### config.mk
export PLATFORM = asap7
export DESIGN_NAME = unified_mem_arbiter_flat
export DESIGN_NICKNAME = d
export VERILOG_FILES = /design/src/rtl/unified_mem_arbiter_pkg.sv /design/src/rtl/unified_mem_arbiter_if.sv /design/src/rtl/unified_mem_arbiter_rsp_steer.sv /design/src/rtl/unified_mem_arbiter.sv /design/src/flat_wrapper.sv
export SDC_FILE = /design/constraint.sdc
export NUM_CORES = 1
export LEC_CHECK = 0
export BUFFER_PORTS_ARGS = -buffer_cell BUFx2_ASAP7_75t_R
export CORE_UTILIZATION = 34
export CORNER = BC
export CTS_CLUSTER_DIAMETER = 5
export DETAILED_ROUTE_END_ITERATION = 6
export HOLD_SLACK_MARGIN = 5.0
export PLACE_DENSITY = 0.67
export SLEW_MARGIN = 20
export SYNTH_ARGS = -nofsm -noshare
export SYNTH_HDL_FRONTEND = slang
export SYNTH_SLANG_ARGS = --single-unit
export TNS_END_PERCENT = 10
### constraint.sdc
# times in ps, capacitances in fF
create_clock -name clk -period 220 [get_ports clk]
set_clock_uncertainty 20 [all_clocks]
set_input_delay 22 -clock clk [delete_from_list [all_inputs] [get_ports clk]]
set_output_delay 22 -clock clk [all_outputs]
set_load 3 [all_outputs]
### src/rtl/unified_mem_arbiter_pkg.sv
// Shared types and constants for the unified IF/MEM memory arbiter.
package mem_arb_pkg;

    typedef enum logic {
        OWN_IF = 1'b0,
        OWN_D  = 1'b1
    } owner_t;

    // Byte address -> word address shift for a 32-bit word memory.
    localparam int ADDR_LSB = 2;

    function automatic int be_width(input int data_w);
        return data_w / 8;
    endfunction

endpackage

### src/rtl/unified_mem_arbiter_if.sv
// Request/response and memory-port bundle between the core stages, the arbiter and the memory.
interface unified_mem_arbiter_if
    import mem_arb_pkg::*;
#(
    parameter int ADDR_W = 32,
    parameter int DATA_W = 32
);
    localparam int BE_W = be_width(DATA_W);

    logic                  if_req;
    logic [ADDR_W-1:0]     if_addr;
    logic                  if_gnt;
    logic                  if_rvalid;
    logic [DATA_W-1:0]     if_rdata;

    logic                  d_req;
    logic                  d_we;
    logic [BE_W-1:0]       d_be;
    logic [ADDR_W-1:0]     d_addr;
    logic [DATA_W-1:0]     d_wdata;
    logic                  d_gnt;
    logic                  d_rvalid;
    logic [DATA_W-1:0]     d_rdata;

    logic                  mem_en;
    logic                  mem_we;
    logic [BE_W-1:0]       mem_be;
    logic [ADDR_W-3:0]     mem_addr;
    logic [DATA_W-1:0]     mem_wdata;
    logic [DATA_W-1:0]     mem_rdata;

    modport slave (
        input  if_req, if_addr, d_req, d_we, d_be, d_addr, d_wdata, mem_rdata,
        output if_gnt, if_rvalid, if_rdata, d_gnt, d_rvalid, d_rdata,
        output mem_en, mem_we, mem_be, mem_addr, mem_wdata
    );

    modport master (
        output if_req, if_addr, d_req, d_we, d_be, d_addr, d_wdata, mem_rdata,
        input  if_gnt, if_rvalid, if_rdata, d_gnt, d_rvalid, d_rdata,
        input  mem_en, mem_we, mem_be, mem_addr, mem_wdata
    );

endinterface

### src/rtl/unified_mem_arbiter_rsp_steer.sv
// Routes synchronous-read memory data back to the stage that issued the read and holds it
// per stage; rdata is bypassed from memory in the response cycle and registered afterwards.
module rsp_steer
    import mem_arb_pkg::*;
#(
    parameter int DATA_W = 32
) (
    input  logic              clk,
    input  logic              rst_n,
    input  logic              i_rd_issue,
    input  owner_t            i_rd_owner,
    input  logic [DATA_W-1:0] i_mem_rdata,
    output logic              o_if_rvalid,
    output logic [DATA_W-1:0] o_if_rdata,
    output logic              o_d_rvalid,
    output logic [DATA_W-1:0] o_d_rdata
);

    logic              r_rsp_pending;
    owner_t            r_rsp_owner;
    logic [DATA_W-1:0] r_if_rdata;
    logic [DATA_W-1:0] r_d_rdata;
    logic              w_if_rvalid;
    logic              w_d_rvalid;

    assign w_if_rvalid = r_rsp_pending && (r_rsp_owner == OWN_IF);
    assign w_d_rvalid  = r_rsp_pending && (r_rsp_owner == OWN_D);

    // Reset drops any in-flight read so no response is produced after release.
    always_ff @(posedge clk or negedge rst_n) begin
        if (!rst_n) begin
            r_rsp_pending <= 1'b0;
            r_rsp_owner   <= OWN_IF;
            r_if_rdata    <= '0;
            r_d_rdata     <= '0;
        end else begin
            r_rsp_pending <= i_rd_issue;
            if (i_rd_issue) begin
                r_rsp_owner <= i_rd_owner;
            end
            if (w_if_rvalid) begin
                r_if_rdata <= i_mem_rdata;
            end
            if (w_d_rvalid) begin
                r_d_rdata <= i_mem_rdata;
            end
        end
    end

    assign o_if_rvalid = w_if_rvalid;
    assign o_d_rvalid  = w_d_rvalid;
    assign o_if_rdata  = w_if_rvalid ? i_mem_rdata : r_if_rdata;
    assign o_d_rdata   = w_d_rvalid  ? i_mem_rdata : r_d_rdata;

endmodule

### src/rtl/unified_mem_arbiter.sv
// Phase-driven arbiter sharing one single-port memory between IF fetch and MEM load/store.
// Define PHASE_STEAL_EN to let a lone requester use the other stage's idle phase.
module unified_mem_arbiter
    import mem_arb_pkg::*;
#(
    parameter int ADDR_W = 32,
    parameter int DATA_W = 32
) (
    input  logic                 clk,
    input  logic                 rst_n,
    input  logic                 tick_tock,
    unified_mem_arbiter_if.slave bus
);

    localparam int BE_W = be_width(DATA_W);

    logic            w_if_gnt;
    logic            w_d_gnt;
    logic            w_d_write;
    logic            w_rd_issue;
    owner_t          w_rd_owner;
    logic [BE_W-1:0] w_be;
    logic            w_unused_addr_lsbs;

`ifdef PHASE_STEAL_EN
    assign w_if_gnt = bus.if_req & (tick_tock | ~bus.d_req);
    assign w_d_gnt  = bus.d_req  & (~tick_tock | ~bus.if_req);
`else
    assign w_if_gnt = bus.if_req & tick_tock;
    assign w_d_gnt  = bus.d_req  & ~tick_tock;
`endif

    assign w_d_write = w_d_gnt & bus.d_we;

    // Only a granted MEM write narrows the byte lanes; fetches and loads take the full word.
    generate
        for (genvar gi = 0; gi < BE_W; gi++) begin : g_be
            assign w_be[gi] = ~w_d_write | bus.d_be[gi];
        end
    endgenerate

    assign bus.if_gnt    = w_if_gnt;
    assign bus.d_gnt     = w_d_gnt;
    assign bus.mem_en    = w_if_gnt | w_d_gnt;
    assign bus.mem_we    = w_d_write;
    assign bus.mem_be    = w_be;
    assign bus.mem_addr  = w_d_gnt ? bus.d_addr[ADDR_W-1:ADDR_LSB]
                                   : bus.if_addr[ADDR_W-1:ADDR_LSB];
    assign bus.mem_wdata = bus.d_wdata;

    assign w_rd_issue = w_if_gnt | (w_d_gnt & ~bus.d_we);
    assign w_rd_owner = w_d_gnt ? OWN_D : OWN_IF;

    assign w_unused_addr_lsbs = ^{bus.if_addr[ADDR_LSB-1:0], bus.d_addr[ADDR_LSB-1:0]};

    rsp_steer #(
        .DATA_W (DATA_W)
    ) u_rsp_steer (
        .clk         (clk),
        .rst_n       (rst_n),
        .i_rd_issue  (w_rd_issue),
        .i_rd_owner  (w_rd_owner),
        .i_mem_rdata (bus.mem_rdata),
        .o_if_rvalid (bus.if_rvalid),
        .o_if_rdata  (bus.if_rdata),
        .o_d_rvalid  (bus.d_rvalid),
        .o_d_rdata   (bus.d_rdata)
    );

endmodule

### src/flat_wrapper.sv
// flat-port wrapper written by rule: the top's interface ports become plain ports
module unified_mem_arbiter_flat import mem_arb_pkg::*;
#(
    parameter int ADDR_W = 32,
    parameter int DATA_W = 32
)
  (clk, rst_n, tick_tock, bus_if_req, bus_if_addr, bus_d_req, bus_d_we, bus_d_be, bus_d_addr, bus_d_wdata, bus_mem_rdata, bus_if_gnt, bus_if_rvalid, bus_if_rdata, bus_d_gnt, bus_d_rvalid, bus_d_rdata, bus_mem_en, bus_mem_we, bus_mem_be, bus_mem_addr, bus_mem_wdata);
  unified_mem_arbiter_if #(.ADDR_W(ADDR_W), .DATA_W(DATA_W)) bus_i ();
  input  logic clk;
  input  logic rst_n;
  input  logic tick_tock;
  input wire logic [$bits(bus_i.if_req)-1:0] bus_if_req;
  input wire logic [$bits(bus_i.if_addr)-1:0] bus_if_addr;
  input wire logic [$bits(bus_i.d_req)-1:0] bus_d_req;
  input wire logic [$bits(bus_i.d_we)-1:0] bus_d_we;
  input wire logic [$bits(bus_i.d_be)-1:0] bus_d_be;
  input wire logic [$bits(bus_i.d_addr)-1:0] bus_d_addr;
  input wire logic [$bits(bus_i.d_wdata)-1:0] bus_d_wdata;
  input wire logic [$bits(bus_i.mem_rdata)-1:0] bus_mem_rdata;
  output wire logic [$bits(bus_i.if_gnt)-1:0] bus_if_gnt;
  output wire logic [$bits(bus_i.if_rvalid)-1:0] bus_if_rvalid;
  output wire logic [$bits(bus_i.if_rdata)-1:0] bus_if_rdata;
  output wire logic [$bits(bus_i.d_gnt)-1:0] bus_d_gnt;
  output wire logic [$bits(bus_i.d_rvalid)-1:0] bus_d_rvalid;
  output wire logic [$bits(bus_i.d_rdata)-1:0] bus_d_rdata;
  output wire logic [$bits(bus_i.mem_en)-1:0] bus_mem_en;
  output wire logic [$bits(bus_i.mem_we)-1:0] bus_mem_we;
  output wire logic [$bits(bus_i.mem_be)-1:0] bus_mem_be;
  output wire logic [$bits(bus_i.mem_addr)-1:0] bus_mem_addr;
  output wire logic [$bits(bus_i.mem_wdata)-1:0] bus_mem_wdata;
  assign bus_i.if_req = bus_if_req;
  assign bus_i.if_addr = bus_if_addr;
  assign bus_i.d_req = bus_d_req;
  assign bus_i.d_we = bus_d_we;
  assign bus_i.d_be = bus_d_be;
  assign bus_i.d_addr = bus_d_addr;
  assign bus_i.d_wdata = bus_d_wdata;
  assign bus_i.mem_rdata = bus_mem_rdata;
  assign bus_if_gnt = bus_i.if_gnt;
  assign bus_if_rvalid = bus_i.if_rvalid;
  assign bus_if_rdata = bus_i.if_rdata;
  assign bus_d_gnt = bus_i.d_gnt;
  assign bus_d_rvalid = bus_i.d_rvalid;
  assign bus_d_rdata = bus_i.d_rdata;
  assign bus_mem_en = bus_i.mem_en;
  assign bus_mem_we = bus_i.mem_we;
  assign bus_mem_be = bus_i.mem_be;
  assign bus_mem_addr = bus_i.mem_addr;
  assign bus_mem_wdata = bus_i.mem_wdata;
  unified_mem_arbiter #(.ADDR_W(ADDR_W), .DATA_W(DATA_W)) u_core (.clk(clk), .rst_n(rst_n), .tick_tock(tick_tock), .bus(bus_i));
endmodule
### asap7_excerpts/config.mk
# Some lines of asap7/config.mk
# A value set with ?= is a default, which the design's own settings replace.
export DONT_USE_CELLS          = *x1p*_ASAP7* *xp*_ASAP7*
export DONT_USE_CELLS          += SDF* ICG*
export IO_PLACER_H             ?= M4
export IO_PLACER_V             ?= M5
export MIN_ROUTING_LAYER       ?= M2
export MIN_CLK_ROUTING_LAYER   ?= M4
export MAX_ROUTING_LAYER       ?= M7
### asap7_excerpts/tech.lef
# Some lines of asap7/lef/asap7_tech_1x_201209.lef
LAYER M2
  TYPE ROUTING ;
  DIRECTION HORIZONTAL ;
  WIDTH 0.018 ;
  PITCH 0.045 0.036 ;
END M2
LAYER M3
  TYPE ROUTING ;
  DIRECTION VERTICAL ;
  PITCH 0.036 ;
  WIDTH 0.018 ;
END M3
LAYER M4
  TYPE ROUTING ;
  DIRECTION HORIZONTAL ;
  PITCH 0.048 ;
  WIDTH 0.024 ;
END M4
LAYER M5
  TYPE ROUTING ;
  DIRECTION VERTICAL ;
  PITCH 0.048 ;
  WIDTH 0.024 ;
END M5
LAYER M6
  TYPE ROUTING ;
  DIRECTION HORIZONTAL ;
  PITCH 0.064 ;
  WIDTH 0.032 ;
END M6
LAYER M7
  TYPE ROUTING ;
  DIRECTION VERTICAL ;
  PITCH 0.064 ;
  WIDTH 0.032 ;
  TYPE ROUTING ;
  DIRECTION VERTICAL ;
END M7
# Some lines of asap7/lef/asap7sc7p5t_28_R_1x_220121a.lef
SITE asap7sc7p5t
  CLASS CORE ;
  SIZE 0.054 BY 0.270 ;
END asap7sc7p5t
### asap7_excerpts/setRC.tcl
# Some lines of asap7/setRC.tcl
# Resistance in kohm and capacitance in fF, per um of wire. Final timing uses extracted values instead.
set_layer_rc -layer M2 -resistance 4.62311E-02 -capacitance 1.84542E-01
set_layer_rc -layer M3 -resistance 3.63251E-02 -capacitance 1.53955E-01
set_layer_rc -layer M4 -resistance 2.03083E-02 -capacitance 1.89434E-01
set_layer_rc -layer M5 -resistance 1.93005E-02 -capacitance 1.71593E-01
set_layer_rc -layer M6 -resistance 1.18619E-02 -capacitance 1.76146E-01
set_layer_rc -layer M7 -resistance 1.25311E-02 -capacitance 1.47030E-01
set_wire_rc -signal -resistance 3.23151E-02 -capacitance 1.73323E-01
set_wire_rc -clock -resistance 5.13971E-02 -capacitance 1.44549E-01
### asap7_excerpts/cells.lib
/* An excerpt, not the whole library; the values are those that the flow read. Cells: for some kinds
   of gate, the type with the most instances after synthesis (run 1). It also covers part of the
   worst setup path after synthesis (run 1). Some of that path's arcs have their delay table, with
   only the index points near the path's slews and loads. Where several tables fit an arc's edges,
   the slowest sets its delay; tables that set no delay on this path are left out. The other tables
   are samples, cut to their first index points. Units and nominal conditions, the same in each
   file, are given once. Everything else is left out. */
/* asap7/lib/NLDM/asap7sc7p5t_INVBUF_RVT_FF_nldm_220122.lib.gz */
library (asap7sc7p5t_INVBUF_RVT_FF_nldm_211120) {
  delay_model : table_lookup;
  capacitive_load_unit (1,ff);
  leakage_power_unit : "1pW";
  time_unit : "1ps";
  voltage_unit : "1V";
  nom_temperature : 0;
  nom_voltage : 0.77;
  operating_conditions (PVT_0P77V_0C) {
    process : 1;
    temperature : 0;
    voltage : 0.77;
  }
  lu_table_template (delay_template_7x7_x1) {
    variable_1 : input_net_transition;
    variable_2 : total_output_net_capacitance;
  }
  cell (BUFx12f_ASAP7_75t_R) {
    area : 0.26244;
    pin (Y) {
      direction : output;
      function : "A";
      max_capacitance : 368.64;
      timing () {
        related_pin : "A";
        timing_sense : positive_unate;
        timing_type : combinational;
        cell_fall (delay_template_7x7_x1) {
          index_1 ("5, 10");
          index_2 ("5.76, 11.52, 23.04");
          values ( \
            "12.252, 13.9989, 16.9135", \
            "13.8548, 15.603, 18.5397" \
          );
        }
      }
    }
    pin (A) {
      direction : input;
      capacitance : 2.60175;
    }
  }
  cell (BUFx2_ASAP7_75t_R) {
    area : 0.0729;
    leakage_power () {
      value : 86.9786;
    }
    pin (Y) {
      direction : output;
      function : "A";
      max_capacitance : 92.16;
    }
    pin (A) {
      direction : input;
      capacitance : 0.577042;
    }
  }
  cell (BUFx6f_ASAP7_75t_R) {
    area : 0.1458;
    pin (Y) {
      direction : output;
      function : "A";
      max_capacitance : 184.32;
      timing () {
        related_pin : "A";
        timing_sense : positive_unate;
        timing_type : combinational;
        cell_fall (delay_template_7x7_x1) {
          index_1 ("5, 10, 20");
          index_2 ("2.88, 5.76");
          values ( \
            "11.6621, 13.293", \
            "13.3651, 14.9841", \
            "16.4406, 18.0847" \
          );
        }
      }
    }
    pin (A) {
      direction : input;
      capacitance : 1.33316;
    }
  }
}
/* asap7/lib/NLDM/asap7sc7p5t_OA_RVT_FF_nldm_211120.lib.gz */
library (asap7sc7p5t_OA_RVT_FF_nldm_211120) {
  lu_table_template (delay_template_7x7_x1) {
    variable_1 : input_net_transition;
    variable_2 : total_output_net_capacitance;
  }
  cell (OA21x2_ASAP7_75t_R) {
    area : 0.10206;
    leakage_power () {
      value : 118.393;
    }
    pin (Y) {
      direction : output;
      function : "(A1 * B) + (A2 * B)";
      max_capacitance : 92.16;
      timing () {
        related_pin : "B";
        timing_sense : positive_unate;
        timing_type : combinational;
        when : "(A1 * !A2)";
        cell_rise (delay_template_7x7_x1) {
          index_1 ("10, 20");
          index_2 ("2.88, 5.76");
          values ( \
            "19.688, 24.067", \
            "21.4773, 25.8598" \
          );
        }
      }
    }
    pin (A1) {
      direction : input;
      capacitance : 0.618357;
    }
    pin (A2) {
      direction : input;
      capacitance : 0.64849;
    }
    pin (B) {
      direction : input;
      capacitance : 0.636321;
    }
  }
}
/* asap7/lib/NLDM/asap7sc7p5t_SIMPLE_RVT_FF_nldm_211120.lib.gz */
library (asap7sc7p5t_SIMPLE_RVT_FF_nldm_250407) {
  lu_table_template (delay_template_7x7) {
    variable_1 : input_net_transition;
    variable_2 : total_output_net_capacitance;
  }
  cell (NAND2x1_ASAP7_75t_R) {
    area : 0.08748;
    pin (Y) {
      direction : output;
      function : "(!A) + (!B)";
      max_capacitance : 46.08;
      timing () {
        related_pin : "B";
        timing_sense : negative_unate;
        timing_type : combinational;
        cell_rise (delay_template_7x7) {
          index_1 ("5, 10, 20");
          index_2 ("0.72, 1.44, 2.88");
          values ( \
            "6.22961, 8.31209, 12.2772", \
            "7.80387, 9.91639, 13.8902", \
            "10.0462, 12.84, 17.2648" \
          );
        }
      }
    }
    pin (A) {
      direction : input;
      capacitance : 1.07898;
    }
    pin (B) {
      direction : input;
      capacitance : 1.08055;
    }
  }
  cell (OR2x6_ASAP7_75t_R) {
    area : 0.17496;
    pin (Y) {
      direction : output;
      function : "(A) + (B)";
      max_capacitance : 184.32;
      timing () {
        related_pin : "B";
        timing_sense : positive_unate;
        timing_type : combinational;
        cell_fall (delay_template_7x7) {
          index_1 ("5, 10, 20");
          index_2 ("2.88, 5.76, 11.52");
          values ( \
            "18.3755, 20.3946, 23.6763", \
            "19.5842, 21.6025, 24.8864", \
            "21.9088, 23.9224, 27.1993" \
          );
        }
      }
    }
    pin (A) {
      direction : input;
      capacitance : 1.11296;
    }
    pin (B) {
      direction : input;
      capacitance : 1.10821;
    }
  }
}
/* asap7/lib/NLDM/asap7sc7p5t_SEQ_RVT_FF_nldm_220123.lib */
library (asap7sc7p5t_SEQ_RVT_FF_nldm_220123) {
  lu_table_template (delay_template_7x7) {
    variable_1 : input_net_transition;
    variable_2 : total_output_net_capacitance;
  }
  power_lut_template (passive_power_template_7x1) {
    variable_1 : input_transition_time;
  }
  cell (DFFASRHQNx1_ASAP7_75t_R) {
    area : 0.37908;
    leakage_power () {
      value : 190.671;
    }
    pin (QN) {
      direction : output;
      function : "IQN";
      max_capacitance : 46.08;
      timing () {
        related_pin : "CLK";
        timing_sense : non_unate;
        timing_type : rising_edge;
        cell_fall (delay_template_7x7) {
          index_1 ("5, 10, 20");
          index_2 ("0.72, 1.44, 2.88");
          values ( \
            "36.5224, 40.4407, 46.7566", \
            "38.0546, 41.9779, 48.2945", \
            "40.8568, 44.7739, 51.0991" \
          );
        }
      }
    }
    pin (CLK) {
      direction : input;
      capacitance : 0.503152;
      internal_power () {
        when : "(!D * !RESETN * !SETN * !QN)";
        rise_power (passive_power_template_7x1) {
          index_1 ("5, 10, 20");
          values ( \
            "0.3345, 0.32966, 0.324972" \
          );
        }
      }
    }
    pin (D) {
      direction : input;
      capacitance : 0.623429;
    }
    pin (RESETN) {
      direction : input;
      capacitance : 0.802909;
    }
    pin (SETN) {
      direction : input;
      capacitance : 1.16446;
    }
    ff (IQN,IQNN) {
      clear : "!SETN";
      clocked_on : "CLK";
      next_state : "!D";
      preset : "!RESETN";
    }
  }
}
* Yosys cells after proc, flatten, opt, wreduce, memory -nomap -nowiden *
Cells that the tools add are included.

storage, ports and cells
  flip-flop bits (word level) = 66
  output and inout port bits = 136
  logic and storage cells = 24

operators by class
  muxes and demuxes = 4
  bitwise operators = 14
  reductions and logical operators = 2

operators with widths
  operator           count
  2-to-1 mux 32 bit  2
  2-to-1 mux 30 bit  1
  OR 1 bit           6
  AND 1 bit          4
  inverter 1 bit     4
  logical AND 1 bit  2
  2-to-1 mux 1 bit   1

* Depth between registers and ports, before layout *
Gate-level depths: netlist (run 1).

  depth in word-level cells = 5
  gate-level depth with buffers = 6
  mapped depth without buffers = 3

* By module *
Synthesis (run 1) repeated with hierarchy kept, for this count alone.

unflattened totals
  cell total of the unflattened synthesis = 367
  area, all modules = 51.424 µm²

modules (own cells, without submodules)
  module               times used  cells each  area an instance (µm²)  seq. area each (µm²)
  rsp_steer            1           251         41.159                  25.019
  unified_mem_arbiter  1           116         10.264                  0.000

* Least setup slack after synthesis (run 1) *
No wires, ideal clock.

  path kind = reg2out
  start point = register u_core.u_rsp_steer.r_rsp_pending
  end point = output bus_d_rdata[10]
  data arrival time = 134.2 ps
  required time = 178.0 ps
  setup slack = 43.8 ps
  cell stages (with the launch flop) = 7
  cell sequence = DFFASRHQNx1 BUFx6f OR2x6 BUFx12f BUFx12f NAND2x1 OA21x2

between the ends
  word-level cells in the longest chain between the ends = 2

ends and longest elaborated chain
  item                    line                                 text
  start, declared         unified_mem_arbiter_rsp_steer.sv:19  logic r_rsp_pending;
  start signal, assigned  unified_mem_arbiter_rsp_steer.sv:37  r_rsp_pending <= i_rd_issue;
  logical AND 1 bit       unified_mem_arbiter_rsp_steer.sv:27  assign w_d_rvalid = r_rsp_pending && (r_rsp_owner == OWN_D);
  2-to-1 mux 32 bit       n/a
  end, declared           flat_wrapper.sv:25                   output wire logic [$bits(bus_i.d_rdata)-1:0] bus_d_rdata;

No other way between the ends.

* Final worst setup path (run 1) *
  start point = register u_core.u_rsp_steer.r_rsp_pending
  end point = output bus_if_rdata[10]

between the ends
  word-level cells in the longest chain between the ends = 2

ends and longest elaborated chain
  item               line                                 text
  logical AND 1 bit  unified_mem_arbiter_rsp_steer.sv:26  assign w_if_rvalid = r_rsp_pending && (r_rsp_owner == OWN_IF);
  2-to-1 mux 32 bit  unified_mem_arbiter_rsp_steer.sv:52  assign o_if_rdata = w_if_rvalid ? i_mem_rdata : r_if_rdata;
  end, declared      flat_wrapper.sv:22                   output wire logic [$bits(bus_i.if_rdata)-1:0] bus_if_rdata;

No other way between the ends.

* The excerpt's cells in the synthesized netlist (run 1) *
instances and area
  library cell      count  area (µm²)
  DFFASRHQNx1       66     25.019
  OA21x2            65     6.634
  BUFx2             50     3.645
  NAND2x1           33     2.887
  BUFx12f           3      0.787
  OR2x6             1      0.175
  BUFx6f            1      0.146
  other types (10)  149    11.300
  total             368    50.593

* Slew, load and delay along the worst setup path after synthesis (run 1) *
No wires, ideal clock.

launch
  path kind = reg2out
  clock arrival at the launching flip-flop = 0.0 ps

arcs
  library cell  arc      transitions  slew at the input (ps)  load capacitance (fF)  cell delay (ps)
  DFFASRHQNx1   CLK->QN  rise->fall   0.0                     1.33                   38.3
  BUFx6f        A->Y     fall->fall   18.3                    5.23                   17.3
  OR2x6         B->Y     fall->fall   8.2                     3.29                   19.4
  BUFx12f       A->Y     fall->fall   8.9                     12.68                  15.6
  BUFx12f       A->Y     fall->fall   9.9                     10.81                  15.4
  NAND2x1       B->Y     fall->rise   9.0                     0.64                   7.2
  OA21x2        B->Y     rise->rise   11.4                    3.62                   21.1

end of the path
  data arrival time = 134.2 ps
  required time = 178.0 ps
  setup slack = 43.8 ps

==> summary.txt, run 1 <==
Number of DRC markers in iteration 0 -> 128
Unrepaired setup endpoints after global routing -> yes
Slew @ Worst Pin -> 74.5 ps
Largest net degree at the start of global routing -> 46
Root buffer cell -> BUFx4
Largest family of logic cells by synthesized area -> compound AO/OA/AOI/OAI gates
Async SR Flop Fraction -> 100%
Clock sinks -> 66
Largest area contributor in the netlist -> DFFASRHQNx1
First-pass GRT wire length -> 2450 um
Number of global-route vias before repair -> 4,975
Post-synthesis adder-cell area fraction -> 0%
Total power -> 1840 uW
Die Footprint -> 202 um^2
H-tree depth -> 3
Peak fanout along the critical path -> 18
Worst vdd ir -> 6.03 mV
Comb pwr share -> 48.8%
Layout fillers -> 702
Fraction of layout cells with a size suffix above 1 -> 59.3%
Multi-input gate area -> 19.0 um^2
FP Rows -> 44
Tcrit/Tclk final -> 107%
R2R Path Start -> u_core.u_rsp_steer.r_rsp_owner
Pwr Density -> 22,300 mW/mm^2
TritonCTS Buffers -> 9
Layout Nets -> 872
Clk buf depth -> 2
Die Width -> 14.2 um
Worst EP required -> 178 ps
CP max stage cell -> DFFASRHQNx1
Buffers on Ports -> 205
Synthesized instance count -> 368
CORE AREA -> 144 um^2
Synth cell count leaders -> 66 x DFFASRHQNx1, 65 x OA21x2, 50 x BUFx2
# DRC -> 0
Vias -> 5,034
Simple logic cell fraction of the synthesized area -> 18.5%
Die H -> 14.2 um
Power Internal -> 1220 uW
Worst Path Class, Setup -> reg -> out
CP Launch Type -> register
Syn_area_per_cell -> 0.137 um^2
Max Cap Viol -> 0
Share of the synthesized area in the top cell type -> 49.5%
GP Congestion -> 0.625
GRT Util Overall -> 9.80%
Max Clk Rate -> 4.23 GHz
Worst min path class -> in -> reg
Cell variety after synth -> 17
WL final -> 1610 um
Ys flop type -> DFFASRHQNx1
Max_slew headroom -> 76.7%
CP arrival -> 194 ps
Slew Viols, Final -> 0
Sequential cell area -> 25.0 um^2
Layout area overhead -> 62.8%
Most common cell in the synthesized netlist -> DFFASRHQNx1
Worst Setup Slack, final -> -16.3 ps
#FFs+latches synth -> 66
Ys Warns -> 1
Failing checks -> setup timing
Post-DP HPWL -> 1120 um
Status -> complete, but fails checks
Crit-path max cell delay -> 48 ps
Register area share after synthesis -> 49.5%
XOR/XNOR Fraction of Synth Area -> 0%
Lkg Pwr -> 0.0472 uW
Switch share -> 33.6%
Area contributors post-synth -> DFFASRHQNx1 49%, OA21x2 13%, BUFx2 7.2%
Crit. End Element -> output port
Clk Latency, worst-skew pair -> 46 ps
Pre-Repair DR Iteration Count -> 4
Initial Util -> 35.1%
Crit path cell chain -> BUFx3 -> NOR2x1 -> BUFx6f -> OA21x2 -> BUFx2
CTS tree -> done
Drt via density -> 6.09
GRT overflow -> 0
Hold Fails Final Rpt -> 0
Setup crit start -> u_core.u_rsp_steer.r_rsp_pending
Mapped cell area -> 50.6 um^2
Reg power frac -> 33.4%
Clock power share -> 17.8%
Ant diodes -> 0
Min Tclk post-route -> 236 ps
I/O pin cnt -> 274
Complex-gate fraction of the synthesized area -> 18.6%
NetSw -> 618 uW
Antenna Violating Nets Remaining -> 0
Routed len/inst -> 1.95 um
Final setup viols -> 64
Clk slew on worst S/H paths -> 17 ps
Hold_ws -> 6.92 ps
Hold path startpoint -> tick_tock
[critical path: cells and delay by family (launching register included)]
kind                   cells  cell delay [ps]
AND/OR/NAND/NOR            1               14
flip-flops                 1               48
AO/OA/AOI/OAI              1               22
buffers and inverters      3               59
[placed cells by master, fill, tap and decap left out, types with 31 or more instances in the layout]
cell type,count
OR3x1,33
NAND2x1,33
BUFx2,291
DFFASRHQNx1,66
OA21x2,65
AND3x1,31
BUFx6f,40
INVx1,38
AO21x1,32
TIEHIx1,66
[path summary, 6_finish.rpt]
kind	endpoint	slack (ps)	cells after the start
worst max-delay path	bus_if_rdata[10]	-16	5
worst min-delay path	u_core.u_rsp_steer.r_rsp_owner	7	5
min in group asynchronous	u_core.u_rsp_steer.r_rsp_owner	10	5
max in group asynchronous	u_core.u_rsp_steer.r_if_rdata[23]	144	5
worst max register to register	u_core.u_rsp_steer.r_d_rdata[31]	30	7
worst min register to register	u_core.u_rsp_steer.r_if_rdata[3]	28	2
[final cells by class]
| cell class | instances | area share [%] |
|---|---|---|
| clock buffers | 11 | 1.49 |
| inverters | 39 | 2.09 |
| repair buffers | 348 | 35.8 |
| clock inverters | 5 | 0.549 |
| multi-input cells | 204 | 23.0 |
| flip-flops and latches | 66 | 30.4 |
| well taps | 88 | 3.12 |
| tie cells | 66 | 3.51 |
[layer usage]
metal | global-route usage, % | vias to the layer above | routed length, um
M5 | 4.94 | 8 | 122
M3 | 19.0 | 450 | 729
M6 | 0.131 | 0 | 1
M7 | 0 | - | 0
M1 | - | 1836 | -
M4 | 6.48 | 150 | 257
M2 | 17.9 | 2590 | 503
[state kept, by name, summed over array words and instances (netlist names)]
signal and count:
u_core.u_rsp_steer.r_rsp_owner 1, u_core.u_rsp_steer.r_rsp_pending 1, u_core.u_rsp_steer.r_if_rdata 32, u_core.u_rsp_steer.r_d_rdata 32
[power groups by stage]
stage	Combinational, uW	Sequential (uW)	Clock (uW)
floorplan	458	621	0
global placement	658	624	0
detailed placement	663	625	0
CTS	866	614	332
global route	930	617	348
finish	898	613	327
[per-stage QoR]
step | TNS [ps] | utilization, % | instance area (um^2) | std cells | setup WS (ps)
floorplan | 0 | - | 53.4 | 433 | 43.8
global placement | 0 | 46.7 | 67.4 | 681 | 26.7
detailed placement | 0 | 46.7 | 67.4 | 681 | 26.0
CTS | -864 | 56.1 | 81.0 | 819 | -16.7
global route | -1340 | 57.1 | 82.3 | 827 | -23.8
finish | -842 | 57.1 | 82.3 | 827 | -16.3
[logic make-up after synthesis]
| family | count (synthesis) |
|---|---|
| simple gates | 106 |
| buf+inv | 98 |
| compound gates | 97 |
| flops | 66 |
| other cells | 1 |
[timing repair]
| item | in CTS | in global routing |
|---|---|---|
| setup buffers | 6 | 1 |
| gates cloned | 5 | 0 |
| resized for setup | 72 | 20 |
| endpoints found under the hold margin | 87 | 8 |
| pin swaps | 2 | 5 |
| hold buffers | 111 | 7 |
| setup endpoints to repair | 65 | 66 |
(Power assumes the default switching activity.)
==> run 2, diff against run 1 <==
--- a/config.mk
+++ b/config.mk
@@ -8,10 +8,12 @@
 export BUFFER_PORTS_ARGS = -buffer_cell BUFx2_ASAP7_75t_R
 export CORE_UTILIZATION = 34
 export CORNER = BC
+export CTS_BUF_LIST = BUFx2_ASAP7_75t_R
 export CTS_CLUSTER_DIAMETER = 5
 export DETAILED_ROUTE_END_ITERATION = 6
 export HOLD_SLACK_MARGIN = 5.0
 export PLACE_DENSITY = 0.67
+export SKIP_CTS_REPAIR_TIMING = 1
 export SLEW_MARGIN = 20
 export SYNTH_ARGS = -nofsm -noshare
 export SYNTH_HDL_FRONTEND = slang
==> run 2 against run 1 <==
Net effect: the run ends with hold timing, setup timing unresolved; critical path depth stayed put; cell count increased by 1.9%; sequential power about the same; via count decreased by 0.12%; critical path type unchanged; fmax fell by 1.9%; clock-buffer cell count decreased by 1; utilization down 1.6 points; first-iteration DRC count is 21% lower; global-route usage down 1.1 points; wire length decreased by 2.7%; worst hold slack got worse by 12 ps; combinational power decreased by 11%.
==> summary.txt, run 2 (synthesis results as in run 1) <==
Failing checks -> hold timing, setup timing
Layout Nets -> 888 (+1.8%)
I/O pin cnt -> 274 (unchanged)
Max_slew headroom -> 77.0% (+0.28 points)
Worst EP required -> 178 ps (about the same)
CP Launch Type -> register
Number of global-route vias before repair -> 4,291 (-14%)
GP Congestion -> 0.625 (unchanged)
Post-DP HPWL -> 1120 um (unchanged)
TNS Setup -> -1180 ps (-338 ps)
Final setup viols -> 64 (unchanged)
Comb pwr share -> 47.9% (-0.9 points)
Pre-Repair DR Iteration Count -> 4 (unchanged)
Worst Setup Slack, final -> -20.9 ps (-4.60 ps)
Min Tclk post-route -> 241 ps (+4.60 ps)
Status -> complete, but fails checks
Most frequent cells in the layout -> 349 x BUFx2, 66 x DFFASRHQNx1, 66 x TIEHIx1, 65 x OA21x2, 38 x INVx1
Final Instance Area -> 80.0 um^2 (-2.9%)
Fraction of layout cells with a size suffix above 1 -> 60.3% (+1.0 points)
TritonCTS Buffers -> 9 (unchanged)
Biggest regs -> u_core.u_rsp_steer.r_d_rdata (32), u_core.u_rsp_steer.r_if_rdata (32)
Peak fanout along the critical path -> 15 (-3)
H-tree depth -> 3 (unchanged)
Power Internal -> 1070 uW (-13%)
Inst Count DP -> 681 (unchanged)
Lkg Pwr -> 0.0424 uW (-10%)
Clock sinks -> 66 (unchanged)
Switch share -> 36.0% (+2.4 points)
Die Footprint -> 202 um^2 (unchanged)
Vias -> 5,028 (-0.12%)
Worst vdd ir -> 4.11 mV (-32%)
NetSw -> 599 uW (-3.1%)
Crit-path max cell delay -> 57 ps (+8 ps)
Antenna Violating Nets Remaining -> 0 (unchanged)
Final Util -> 55.4% (-1.6 points)
GRT overflow -> 0 (unchanged)
Ant diodes -> 0 (unchanged)
Crit path cell chain -> OR2x6 -> BUFx6f -> NAND2x1 -> OA21x2 -> BUFx2
Reg power frac -> 36.8% (+3.4 points)
Hold_ws -> -5.38 ps (-12.3 ps)
WL final -> 1570 um (-2.7%)
CP max stage cell -> DFFASRHQNx1
Crit. End Element -> output port
GRT Util Overall -> 8.66% (-1.1 points)
Clock power share -> 15.3% (-2.5 points)
CORE AREA -> 144 um^2 (unchanged)
DP Area -> 67.4 um^2 (unchanged)
Hold Fails Final Rpt -> 2 (+2)
Worst min path class -> in -> reg
Slew @ Worst Pin -> 73.6 ps (-0.896 ps)
CP arrival -> 199 ps (+5 ps)
Unrepaired setup endpoints after global routing -> yes
Clk slew on worst S/H paths -> 26 ps (+9 ps)
Worst R2R Setup Slack -> 38 ps (+8 ps)
Die H -> 14.2 um (unchanged)
Layout area overhead -> 58.1%
Max Cap Viol -> 0 (unchanged)
Tcrit/Tclk final -> 110% (+2.1 points)
Slew Viols, Final -> 0 (unchanged)
First-pass GRT wire length -> 2150 um (-12%)
Worst Path Class, Setup -> reg -> out
Root buffer cell -> BUFx2
Number of DRC markers in iteration 0 -> 101 (-21%)
Initial Util -> 35.1% (unchanged)
Max Clk Rate -> 4.15 GHz (-1.9%)
Die Width -> 14.2 um (unchanged)
Clk buf depth -> 2 (unchanged)
CTS tree -> done
Pwr Density -> 20,800 mW/mm^2 (-6.8%)
FP Rows -> 44 (unchanged)
Layout fillers -> 730 (+4.0%)
Commonest non-fill, non-tap cell in the layout -> BUFx2
Buffers on Ports -> 205 (unchanged)
Clk Latency, worst-skew pair -> 46 ps (about the same)
# DRC -> 0 (unchanged)
Largest net degree at the start of global routing -> 46 (unchanged)
Routed len/inst -> 1.86 um (-4.5%)
Fin cells -> 843 (+1.9%)
Drt via density -> 5.96 (-2.0%)
run 2: layout make-up:
class | count | area (um^2) | share of cell area [%]
clock buffers | 10 | 0.729 | 0.911
clock inverters | 6 | 0.510 | 0.638
inverters | 39 | 1.72 | 2.15
multi-input cells | 204 | 18.9 | 23.7
flip-flops and latches | 66 | 25.0 | 31.3
well taps | 88 | 2.57 | 3.21
tie cells | 66 | 2.89 | 3.61
repair buffers | 364 | 27.6 | 34.5
run 2: worst paths after layout:
kind                                             startpoint                                end  cells after the start
setup / recovery             u_core.u_rsp_steer.r_rsp_owner                    bus_d_rdata[26]                      5
hold / removal                                    tick_tock     u_core.u_rsp_steer.r_rsp_owner                      4
setup reg to reg             u_core.u_rsp_steer.r_rsp_owner   u_core.u_rsp_steer.r_d_rdata[10]                      5
hold reg to reg            u_core.u_rsp_steer.r_if_rdata[3]   u_core.u_rsp_steer.r_if_rdata[3]                      2
max in group asynchronous                             rst_n  u_core.u_rsp_steer.r_if_rdata[10]                      5
min in group asynchronous                             rst_n   u_core.u_rsp_steer.r_if_rdata[7]                      5
run 2: critical path: cells and delay by family, from the launching register on:
family                 cells  cell delay, ps
flip-flops                 1              57
AND/OR/NAND/NOR            2              38
AO/OA/AOI/OAI              1              17
buffers and inverters      2              36
run 2: stage by stage:
step                      setup WS [ps]  power [uW]
final                             -20.9        1660
after global routing              -30.0        1720
after CTS                         -29.5        1540
after detailed placement           26.0        1290
after global placement             26.7        1280
after floorplan                    43.8        1080
run 2: power by group through the flow:
stage          sequential (uW)  combinational [uW]  clock (uW)
2_1_floorplan              621                 458           0
3_3_place_gp               624                 658           0
3_5_place_dp               625                 663           0
4_1_cts                    612                 666         261
5_1_grt                    618                 828         276
6_report                   613                 797         254
run 2: per-layer routing:
metal,GRT usage (%),routed length [um],vias up
M3,15.8,710,431
M4,6.64,257,146
M6,0.131,1,0
M5,4.79,107,8
M7,0,0,-
M2,15.8,494,2575
M1,-,-,1868
